$ cat config.mk
export PLATFORM = asap7
export DESIGN_NAME = weather_sensor_sampler
export DESIGN_NICKNAME = d
export VERILOG_FILES = /design/src/rtl/weather_pkg.sv /design/src/rtl/contact_debouncer.sv /design/src/rtl/weather_sensor_sampler.sv
export SDC_FILE = /design/constraint.sdc
export NUM_CORES = 1
export LEC_CHECK = 0
export ABC_AREA = 0
export BUFFER_PORTS_ARGS = -buffer_cell BUFx2_ASAP7_75t_R
export CAP_MARGIN = 20
export CORE_MARGIN = 2.5
export CORE_UTILIZATION = 45
export CORNER = WC
export DETAILED_ROUTE_END_ITERATION = 7
export PLACE_DENSITY = 0.64
export SETUP_SLACK_MARGIN = 30.0
export SLEW_MARGIN = 20
export SYNTH_ARGS = -nofsm -noshare
export SYNTH_HDL_FRONTEND = slang
export SYNTH_SLANG_ARGS = --single-unit
$ cat constraint.sdc
# times in ps, capacitances in fF
create_clock -name clk -period 840 [get_ports clk]
set_clock_uncertainty 5 [all_clocks]
set_input_delay 210 -clock clk [delete_from_list [all_inputs] [get_ports clk]]
set_output_delay 210 -clock clk [all_outputs]
set_load 2 [all_outputs]
$ cat src/rtl/weather_pkg.sv
// weather_pkg: shared sensor widths, saturating increment and publish FSM states
package weather_pkg;
  localparam int SENSOR_W = 8;
  localparam logic [SENSOR_W-1:0] SENSOR_MAX = 8'hFF;
  typedef enum logic {IDLE = 1'b0, PEND = 1'b1} pub_state_e;
  function automatic logic [SENSOR_W-1:0] sat_inc(input logic [SENSOR_W-1:0] v, input logic en);
    return (en && v != SENSOR_MAX) ? v + 1'b1 : v;
  endfunction
endpackage

$ cat src/rtl/contact_debouncer.sv
// contact_debouncer: 3-flop synchroniser, stability-count debounce and rising-edge tick for one contact
module contact_debouncer #(
  parameter int DEBOUNCE_CYCLES = 50_000
) (
  input  logic clk,
  input  logic rst_n,
  input  logic raw,
  output logic level,
  output logic tick
);
  localparam int CW = $clog2(DEBOUNCE_CYCLES + 1);
  logic [2:0]    r_sync;
  logic [CW-1:0] r_cnt;
  logic          r_level;
  logic          r_level_q;
  logic          r_tick;
  logic          w_diff;
  logic          w_flip;
  assign w_diff = r_sync[2] ^ r_level;
  assign w_flip = w_diff && (r_cnt == CW'(DEBOUNCE_CYCLES - 1));
  always_ff @(posedge clk or negedge rst_n)
    if (!rst_n) begin
      r_sync    <= '0;
      r_cnt     <= '0;
      r_level   <= 1'b0;
      r_level_q <= 1'b0;
      r_tick    <= 1'b0;
    end else begin
      r_sync    <= {r_sync[1:0], raw};
      r_cnt     <= (w_diff && !w_flip) ? r_cnt + 1'b1 : '0;
      r_level   <= w_flip ? r_sync[2] : r_level;
      r_level_q <= r_level;
      r_tick    <= r_level && !r_level_q;
    end
  assign level = r_level;
  assign tick  = r_tick;
endmodule

$ cat src/rtl/weather_sensor_sampler.sv
// weather_sensor_sampler: debounced wind/rain edge counters published to the SPI slave,
// with output updates held back while the synchronised chip select is low.
module weather_sensor_sampler
  import weather_pkg::*;
#(
  parameter int CLK_HZ          = 50_000_000,
  parameter int WINDOW_MS       = 1000,
  parameter int DEBOUNCE_CYCLES = 50_000
) (
  input  logic                clk,
  input  logic                rst_n,
  input  logic                wind_pulse,
  input  logic                rain_tip,
  input  logic                cs,
  output logic [SENSOR_W-1:0] windsensor,
  output logic [SENSOR_W-1:0] watersensor,
  output logic                sample_valid,
  output logic                wind_sat
);
  localparam int WIN = CLK_HZ / 1000 * WINDOW_MS;
  localparam int WW  = $clog2(WIN);
  logic [WW-1:0]       r_win;
  logic [2:0]          r_cs_sync;
  logic [SENSOR_W-1:0] r_wind_cnt;
  logic [SENSOR_W-1:0] r_wind_shadow;
  logic [SENSOR_W-1:0] r_water_shadow;
  logic [SENSOR_W-1:0] r_windsensor;
  logic [SENSOR_W-1:0] r_watersensor;
  logic                r_wind_evt;
  logic                r_water_evt;
  logic                r_valid;
  logic                r_sat;
  pub_state_e          r_state;
  pub_state_e          w_next;
  logic                w_wind_tick;
  logic                w_rain_tick;
  logic                w_unused_wind_level;
  logic                w_unused_rain_level;
  logic                w_tc;
  logic                w_cs;
  logic                w_evt;
  logic                w_load;
  logic [SENSOR_W-1:0] w_wind_inc;
  contact_debouncer #(.DEBOUNCE_CYCLES(DEBOUNCE_CYCLES)) u_wind (
    .clk   (clk),
    .rst_n (rst_n),
    .raw   (wind_pulse),
    .level (w_unused_wind_level),
    .tick  (w_wind_tick)
  );
  contact_debouncer #(.DEBOUNCE_CYCLES(DEBOUNCE_CYCLES)) u_rain (
    .clk   (clk),
    .rst_n (rst_n),
    .raw   (rain_tip),
    .level (w_unused_rain_level),
    .tick  (w_rain_tick)
  );
  assign w_cs       = r_cs_sync[2];
  assign w_tc       = r_win == WW'(WIN - 1);
  assign w_evt      = r_wind_evt || r_water_evt;
  assign w_wind_inc = sat_inc(r_wind_cnt, w_wind_tick);
  // cs sync resets high so a reset never looks like an open SPI transaction
  always_ff @(posedge clk or negedge rst_n)
    if (!rst_n) begin
      r_cs_sync      <= '1;
      r_win          <= '0;
      r_wind_cnt     <= '0;
      r_wind_shadow  <= '0;
      r_water_shadow <= '0;
      r_wind_evt     <= 1'b0;
      r_water_evt    <= 1'b0;
      r_sat          <= 1'b0;
    end else begin
      r_cs_sync      <= {r_cs_sync[1:0], cs};
      r_win          <= w_tc ? '0 : r_win + 1'b1;
      r_wind_cnt     <= w_tc ? '0 : w_wind_inc;
      r_wind_shadow  <= w_tc ? w_wind_inc : r_wind_shadow;
      r_sat          <= r_sat || (w_tc && w_wind_inc == SENSOR_MAX);
      r_wind_evt     <= w_tc;
      r_water_shadow <= sat_inc(r_water_shadow, w_rain_tick);
      r_water_evt    <= w_rain_tick;
    end
  always_ff @(posedge clk or negedge rst_n)
    if (!rst_n) r_state <= IDLE;
    else r_state <= w_next;
  always_comb w_next = (r_state == IDLE) ? ((w_evt && !w_cs) ? PEND : IDLE) : (w_cs ? IDLE : PEND);
  always_comb w_load = w_cs && (r_state == PEND || w_evt);
  always_ff @(posedge clk or negedge rst_n)
    if (!rst_n) begin
      r_windsensor  <= '0;
      r_watersensor <= '0;
      r_valid       <= 1'b0;
    end else begin
      r_valid       <= w_load;
      r_windsensor  <= w_load ? r_wind_shadow : r_windsensor;
      r_watersensor <= w_load ? r_water_shadow : r_watersensor;
    end
  assign windsensor   = r_windsensor;
  assign watersensor  = r_watersensor;
  assign sample_valid = r_valid;
  assign wind_sat     = r_sat;
endmodule

==> flow_summary.toml, run 1 <==
[synthesis]
syn_inst = 477
yosysSeqAreaShare = 0.5737
synthTopCellsByCount = "118 x DFFASRHQNx1, 53 x INVx1, 50 x NAND2x1, 37 x AND3x1, 29 x OA21x2"
yosysMostFrequentCell = "DFFASRHQNx1"
synth-seq-cells = 118
ys_warn_count = 1
synth_area_um2 = 77.97
ys_async_sr_fraction = 1.000
synth_top_cell_area_share = 0.5737
dominantRegCellSynth = "DFFASRHQNx1"
syn_area_per_cell_um2 = 0.1635
synth.distinct_cells = 27
synth_area_leaders = "DFFASRHQNx1 57%, NAND2x1 5.6%, AND3x1 4.2%, OA21x2 3.8%, XOR2x2 3.7%"
synth_top_area_cell = "DFFASRHQNx1"

[finish]
drive_gt1_frac = 0.2429
nets = 628
n_antenna_cell = 0
syn2layout_area_growth_pct = 17.71
instances_no_fill = 730
final_util = 0.5397

[drt]
wl_m2_um = 472
viasPerCell = 6.201
vias = 4527
wl_m4_um = 73
detail_route.wl_per_cell_um = 1.590
first_iter_violations = 151
wirelength_um = 1161
wl_m3_um = 590
dr.pass1.iters = 3
drc_errors = 0
ant_nets = 0

[sta]
worst_pin_slew_ps = 239.6
period_share = 0.6430
max_freq_mhz = 1851
setup_tns_ps = 0
setup_viol = 0
rsz0062_at_grt = "false"
slew_headroom = 0.2513
layout_min_cycle_time_ps = 540.1
hold_viol_final = 0
hold_slack_ps = 56.08
drv_slew = 0

[placed_design]
portBuffers = 22
gp_congestion = 0.5077
dp_hpwl_um = 809.1
dp.cells = 700

[clock_network]
cts_tree = "done"
cts_max_path_buffers = 2
post-cts-setup-buffer-count = 0
cts_max_level = 4
cts-root-buf = "BUFx4"
ctsResizeCount = 0
clkTransAtPathRegs_ps = 21
clock_latency_ps = 122
numClockSinks = 118
cts_made_buffers = 17
ctsHoldBuffers = 0

[critical_path]
worstPathRequired_ps = 923
critPathMaxFanout = 18
reg2reg_depth = 5
arrival_ps = 623
r2r_slack_ps = 300
r2r-end = "r_wind_shadow[7]"
r2r-start = "r_win[0]"
path_class = "reg -> reg"
setup.worst_path.start_class = "register"
endpoint_kind = "register"

[die]
io_pins = 23
die_h_um = 18.16
coreArea_um2 = 170.1
fp.dieW_um = 18.16
design.die.area_um2 = 329.9
initial_core_util = 0.4585
rows = 48

[run]
drv_cap = 0

[hold_path]
worst_hold_path_type = "reg -> reg"
whs_path_depth = 1
hold_end = "u_rain.r_sync[1]"
min_from = "u_rain.r_sync[0]"

[global_routing]
grt_remaining_overflow = 0
grt_pass1_vias = 4213
grt_first_pass_wirelength_um = 1961
grt_util_all_layers = 0.04541
grt_max_degree = 75

[power]
cellPowerDensity_mw_per_mm2 = 2513
p_leak_nw = 932.3
vdd_drop_max_mv = 1.025

[run_status]
outcome = "complete, no violations"
## registers in the layout, summed over array words and instances, names as in the netlist, 3 cells and up
signal,cells
r_wind_cnt,8
u_rain.r_cnt,16
r_win,26
r_water_shadow,8
u_rain.r_sync,3
u_wind.r_cnt,16
u_wind.r_sync,3
watersensor,8
r_wind_shadow,8
r_cs_sync,3
windsensor,8
## layer usage
| metal | GRT usage | share of wire |
|---|---|---|
| M4 | 0.01679 | 0.063 |
| M2 | 0.09968 | 0.41 |
| M5 | 0.01591 | 0.021 |
| M6 | 0 | 0 |
| M7 | 0 | 0 |
| M3 | 0.08951 | 0.51 |
## through the flow
stage               setup slack (ps)  instance area [µm²]  power (mW)
global route                   282.0                91.78      0.2381
CTS                            298.3                91.78      0.2324
floorplan                      331.4                83.09     0.08447
detailed placement             304.4                86.59     0.08766
finish                         299.9                91.78      0.2306
global placement               315.9                86.59     0.08750
## cell type report
| type | count | area [µm²] |
|---|---|---|
| fill | 878 | 78.28 |
| tie | 118 | 5.161 |
| timing repair buffer | 24 | 1.837 |
| tap | 96 | 2.799 |
| clock inverter | 5 | 0.4082 |
| multi-input combinational | 291 | 29.74 |
| clock buffer | 25 | 4.782 |
| sequential | 118 | 44.73 |
| inverter | 53 | 2.318 |
## critical path, stage by stage, from the launching register on
cell and delay, ps:
DFFASRHQNx1 117, OR5x1 114, OR3x1 55, OR4x1 129, NAND2x1 42, OA21x2 39
## cell families (layout without fill, tap and decap cells)
logic type                Yosys count  count (layout)  synth area share
and+or+nand+nor                   206             206            0.2438
DFF                               118             118            0.5737
buffers and inverters              67             107           0.04432
AOI/OAI and AO/OA                  56              56           0.07797
xor gates and xnor gates           29              29           0.05965
other                               1             118         0.0005610
## report_power, final
part | switching [mW] | leakage, nW | internal [mW]
clock network | 0.0511 | 104 | 0.0934
registers | 0.000986 | 223 | 0.0760
logic | 0.00652 | 605 | 0.00170
total | 0.0586 | 932 | 0.171
## layout by cell type, fill, tap and decap left out, types with 5 or more instances in the layout
| cell | count |
|---|---|
| XNOR2x2 | 11 |
| AND2x2 | 22 |
| INVx1 | 53 |
| NOR2x1 | 12 |
| AOI21x1 | 5 |
| OR5x1 | 7 |
| XOR2x2 | 18 |
| OA21x2 | 29 |
| BUFx2 | 23 |
| OR2x2 | 17 |
| OR3x1 | 25 |
| TIEHIx1 | 118 |
| AND3x1 | 37 |
| AND4x1 | 5 |
| OAI21x1 | 16 |
| DFFASRHQNx1 | 118 |
| BUFx10 | 20 |
| OR4x1 | 24 |
| NAND2x1 | 50 |
## how the worst max path moves through the flow
stage | depth (start not counted) | from | end
floorplan | 6 | u_wind.r_cnt[0] | u_wind.r_cnt[15]
global placement | 5 | r_win[0] | r_wind_shadow[7]
detailed placement | 5 | r_win[0] | r_wind_shadow[1]
CTS | 5 | r_win[0] | r_wind_shadow[1]
global route | 5 | r_win[0] | r_wind_shadow[6]
finish | 5 | r_win[0] | r_wind_shadow[7]
Note: power is estimated with default switching activity, not from simulation.
==> run 2: changes to the inputs <==
- ABC_AREA: 0 -> 1
- clock period: 840 -> 520 ps (I/O delays scaled with it)
==> run 2 against run 1 <==
Compared with the run above: first-iteration DRC count fell by 44%; wire length rose by 9.4%; worst hold slack got worse by 32 ps; die area rose by 7.6%; count of clock-buffer cells in the layout fell by 5; power rose by 59%; via count rose by 11%; setup slack got worse by 240 ps; sequential power rose by 61%; critical endpoint is now r_wind_shadow[5]; largest cell class unchanged; largest power group unchanged.
==> flow_summary.toml, run 2 <==
[synthesis]
synth_top_area_cell = "DFFASRHQNx1"
yosysSeqAreaShare = 0.5187
synth_area_leaders = "DFFASRHQNx1 52%, NAND2x1 6.0%, NOR2x1 5.8%, INVx1 4.9%, AND3x1 4.9%"
syn_inst = 579
ys_async_sr_fraction = 1.000
syn_area_per_cell_um2 = 0.1489
yosysMostFrequentCell = "DFFASRHQNx1"
synth_area_um2 = 86.24
synthTopCellsByCount = "118 x DFFASRHQNx1, 97 x INVx1, 59 x NAND2x1, 57 x NOR2x1, 48 x AND3x1"
dominantRegCellSynth = "DFFASRHQNx1"
synth_top_cell_area_share = 0.5187
synth-seq-cells = 118
synth.distinct_cells = 32
ys_warn_count = 1

[clock_network]
numClockSinks = 118
clock_latency_ps = 122
cts_made_buffers = 17
clkTransAtPathRegs_ps = 23
cts_tree = "done"
cts_max_level = 4
cts_max_path_buffers = 2
cts-root-buf = "BUFx4"
post-cts-setup-buffer-count = 0

[sta]
setup_viol = 0
drv_slew = 0
layout_setup_ws_ps = 62.03
slew_headroom = 0.2921
setup_tns_ps = 0
max_freq_mhz = 2184
worst_pin_slew_ps = 226.5
layout_min_cycle_time_ps = 458.0
rsz0062_at_grt = "false"
period_share = 0.8807
hold_viol_final = 0
hold_slack_ps = 24.14

[finish]
n_antenna_cell = 0
syn2layout_area_growth_pct = 17.18
reg_top3 = "r_win (26), u_rain.r_cnt (16), u_wind.r_cnt (16)"
top_register = "r_win"
drive_gt1_frac = 0.2227
largest_reg_flops = 26
nets = 742
layout_common_cells = "118 x DFFASRHQNx1, 118 x TIEHIx1, 97 x INVx1"
final_cell_area_um2 = 101.1

[critical_path]
setup.worst_path.start_class = "register"
worstPathRequired_ps = 601
r2r-end = "r_wind_shadow[5]"
arrival_ps = 539
critPathMaxFanout = 16
path_class = "reg -> reg"
r2r_slack_ps = 62
crit_start = "r_win[0]"
endpoint_kind = "register"
r2r-start = "r_win[0]"
endpoint = "r_wind_shadow[5]"
reg2reg_depth = 8

[hold_path]
worst_hold_path_type = "in -> async"

[run]
drv_cap = 0

[power]
cellPowerDensity_mw_per_mm2 = 3636
p_leak_nw = 1023
vdd_drop_max_mv = 1.749

[die]
design.die.area_um2 = 355.1
die_h_um = 18.84
fp.dieW_um = 18.84
rows = 50
initial_core_util = 0.4639
io_pins = 23
coreArea_um2 = 185.9

[drt]
ant_nets = 0
wirelength_um = 1270
vias = 5007
first_iter_violations = 85
dr.pass1.iters = 2
drc_errors = 0
viasPerCell = 5.891
detail_route.wl_per_cell_um = 1.494

[global_routing]
grt_util_all_layers = 0.04529
grt_first_pass_wirelength_um = 2203
grt-busiest-layer = "M2"
grtUsagem4 = 0.01330
grt_max_degree = 63
grt_use_m3 = 0.08825
m2_usage = 0.1053
grt_pass1_vias = 4928
grt_remaining_overflow = 0

[placed_design]
dp_hpwl_um = 924.5
post-place-ws_ps = 64.11
gp_congestion = 0.5474
portBuffers = 22
dpl_cell_area_um2 = 95.56

[run_status]
outcome = "complete, no violations"
-- run 2: cell types whose count changed in the layout (fill, tap and decap cells not counted), sizes merged, moves of 7 or more --
cell | before | now
AO21 | 3 | 24
OR2 | 17 | 1
OR5 | 7 | 0
AND3 | 37 | 51
OA21 | 29 | 21
NOR2 | 12 | 65
NAND2 | 50 | 63
AOI21 | 5 | 17
XNOR2 | 11 | 3
OR3 | 25 | 3
NAND3 | 2 | 11
AND2 | 23 | 43
OR4 | 24 | 0
INV | 58 | 115
-- run 2: critical path: stages, from the launching register on --
cell	delay, ps
DFFASRHQNx1	116
NOR2x2	37
AND3x1	73
NAND2x2	33
INVx2	16
AND2x4	46
INVx4	36
NAND2x1	23
OA21x2	34
-- run 2: final cells by class --
type / count / area, µm²
Sequential cell: 118 / 44.73
Clock inverter: 12 / 1.327
Multi-Input combinational cell: 350 / 36.01
Fill cell: 969 / 84.84
Clock buffer: 20 / 3.951
Inverter: 104 / 4.724
Tie cell: 118 / 5.161
Tap cell: 100 / 2.916
Timing Repair Buffer: 28 / 2.231
-- run 2: how the worst min path moves through the flow --
stage / startpoint / depth (start not counted) / slack [ps] / to
after CTS: cs / 1 / 0.2 / r_cs_sync[0]
after floorplan: r_cs_sync[0] / 1 / 62 / r_cs_sync[1]
after global routing: wind_pulse / 2 / 21 / u_wind.r_sync[0]
after detailed placement: u_rain.r_sync[1] / 1 / 64 / u_rain.r_sync[2]
after global placement: r_cs_sync[0] / 1 / 63 / r_cs_sync[1]
final: rst_n / 1 / 24 / windsensor[0]
-- run 2: kinds of logic after synthesis --
kind of cell / synth area share
other cells: 0.0005072
compound gates: 0.1033
buf+inv: 0.06323
simple gates: 0.2771
flops: 0.5187
xor+xnor: 0.03719
-- run 2: layer usage --
layer  wire (µm)  share of wire  up-vias
M3           622           0.49      133
M2           568           0.45     2847
M7             0              0        -
M1             -              -     2008
M6             0              0        0
M4            56          0.044       19
M5            22          0.017        0
-- run 2: metrics by stage --
stage               power, mW    util  instances
detailed placement     0.1418  0.5140        815
global route           0.3809  0.5436        850
CTS                    0.3713  0.5432        849
global placement       0.1417  0.5140        815
finish                 0.3674  0.5436        850
floorplan              0.1362       -        696
-- run 2: power breakdown --
group,switching [mW],total (mW),internal [mW]
logic,0.0117,0.0155,0.00310
registers,0.00127,0.124,0.122
clock network,0.0946,0.228,0.133
total,0.108,0.367,0.259
-- run 2: what timing repair did --
item	CTS	global route
gates resized for setup	0	0
hold endpoints to repair	2	1
endpoints found under the setup margin	0	0
hold buffers	2	1
==> run 3: changes to the inputs <==
- MAX_ROUTING_LAYER: default -> M5
==> run 3 against run 2 <==
Compared with the run above: first-iteration DRC count up 66%; critical path type unchanged; via count fell by 1.4%; setup slack gained 0.67 ps; utilization is 0.38 points higher; critical path depth unchanged; worst hold slack improved by 4.8 ps; cell count did not move; sequential power about the same; non-clock buffer count did not move; die area stayed put; sequential share of layout area is 0.30 points lower; count of clock-buffer cells in the layout is 1 lower.
==> flow_summary.toml, run 3 (same netlist as run 2, synthesis figures left out) <==
[die]
coreArea_um2 = 185.9
initial_core_util = 0.4639
fp.dieW_um = 18.84
design.die.area_um2 = 355.1
rows = 50
die_h_um = 18.84
io_pins = 23

[run]
drv_cap = 0

[critical_path]
endpoint_kind = "register"
setup.worst_path.start_class = "register"
r2r-end = "r_wind_shadow[7]"
reg2reg_depth = 8
r2r-start = "r_win[0]"
critPathMaxFanout = 16
arrival_ps = 540
r2r_slack_ps = 63
path_class = "reg -> reg"
worstPathRequired_ps = 603

[global_routing]
grt_max_degree = 63
grt_util_all_layers = 0.05921
grt_pass1_vias = 4834
grt_remaining_overflow = 0
grt_first_pass_wirelength_um = 2192

[finish]
instances_no_fill = 850
reg_top3 = "r_win (26), u_rain.r_cnt (16), u_wind.r_cnt (16)"
syn2layout_area_growth_pct = 17.99
nets = 742
layout_common_cells = "118 x DFFASRHQNx1, 118 x TIEHIx1, 97 x INVx1"
fill_cells = 937
largest_reg_flops = 26
regArea_um2 = 44.73
drive_gt1_frac = 0.2227
final_cell_area_um2 = 101.8
multi_input_area_um2 = 36.01
top_register = "r_win"
n_antenna_cell = 0

[drt]
first_iter_violations = 141
viasPerCell = 5.808
vias = 4937
wirelength_um = 1261
ant_nets = 0
wl_m2_um = 576
wl_m3_um = 604
top_layer = "M5"
drc_errors = 0
wl_m4_um = 58
detail_route.wl_per_cell_um = 1.484
dr.pass1.iters = 3

[sta]
worst_pin_slew_ps = 194.3
setup_tns_ps = 0
hold_viol_final = 0
setup_viol = 0
layout_min_cycle_time_ps = 457.3
period_share = 0.8794
max_freq_mhz = 2187
slew_headroom = 0.3930
rsz0062_at_grt = "false"
drv_slew = 0

[clock_network]
cts_made_buffers = 17
ctsResizeCount = 0
cts-root-buf = "BUFx4"
cts_tree = "done"
clock_latency_ps = 123
clkTransAtPathRegs_ps = 22
numClockSinks = 118
cts_max_path_buffers = 2
cts_max_level = 4

[placed_design]
gp_congestion = 0.5900
dp.cells = 815
portBuffers = 22
dpl_cell_area_um2 = 95.56
dp_hpwl_um = 919.9

[power]
p_leak_nw = 1025
vdd_drop_max_mv = 1.896
total_power_mw = 0.3716
cellPowerDensity_mw_per_mm2 = 3652

[run_status]
outcome = "complete, no violations"

[hold_path]
worst_hold_path_type = "in -> reg"
whs_path_depth = 2
min_from = "cs"
hold_end = "r_cs_sync[0]"
[run 3: stage by stage]
| step | utilization | worst slack [ps] | hold WS [ps] |
|---|---|---|---|
| 2_1_floorplan | - | 108.2 | 62.23 |
| 3_3_place_gp | 0.5140 | 71.03 | 62.71 |
| 3_5_place_dp | 0.5140 | 63.51 | 63.22 |
| 4_1_cts | 0.5474 | 60.72 | 24.09 |
| 5_1_grt | 0.5474 | 41.42 | 19.00 |
| 6_report | 0.5474 | 62.71 | 28.95 |
[run 3: cell type report]
type	count	share of cell area
Sequential cell	118	0.4396
Tie cell	118	0.05072
Tap cell	100	0.02866
Clock buffer	19	0.03711
Inverter	104	0.04642
Multi-Input combinational cell	350	0.3539
Clock inverter	13	0.02164
Timing Repair Buffer	28	0.02192
[run 3: critical path, stage by stage (launching register included)]
cell,delay [ps]
DFFASRHQNx1,115
NOR2x2,37
AND3x1,72
NAND2x2,33
INVx2,16
AND2x4,47
INVx4,37
AND2x2,42
AOI21x1,17
[run 3: report_power, final]
group	internal, mW	switching (mW)	total [mW]
Sequential	0.122	0.00126	0.124
Combinational	0.00309	0.0117	0.0155
Clock	0.131	0.101	0.232
Total	0.257	0.114	0.372
[run 3: worst max path at each step]
stage | start | end | cells past startpoint
floorplan | r_win[21] | r_win[22] | 9
global placement | r_win[0] | r_wind_shadow[7] | 8
detailed placement | r_win[0] | r_wind_shadow[7] | 8
CTS | r_win[0] | r_wind_shadow[7] | 8
global route | r_win[0] | r_wind_shadow[7] | 8
finish | r_win[0] | r_wind_shadow[7] | 8
[run 3: routing by layer]
layer,track usage,up-vias
M7,-,-
M6,-,0
M5,0.01310,0
M4,0.01622,24
M3,0.08694,122
M2,0.1060,2783
M1,-,2008
[run 3: repair_timing]
item,CTS,global route
setup buffers,0,0
hold buffers,3,0
endpoints found under the hold margin,3,0
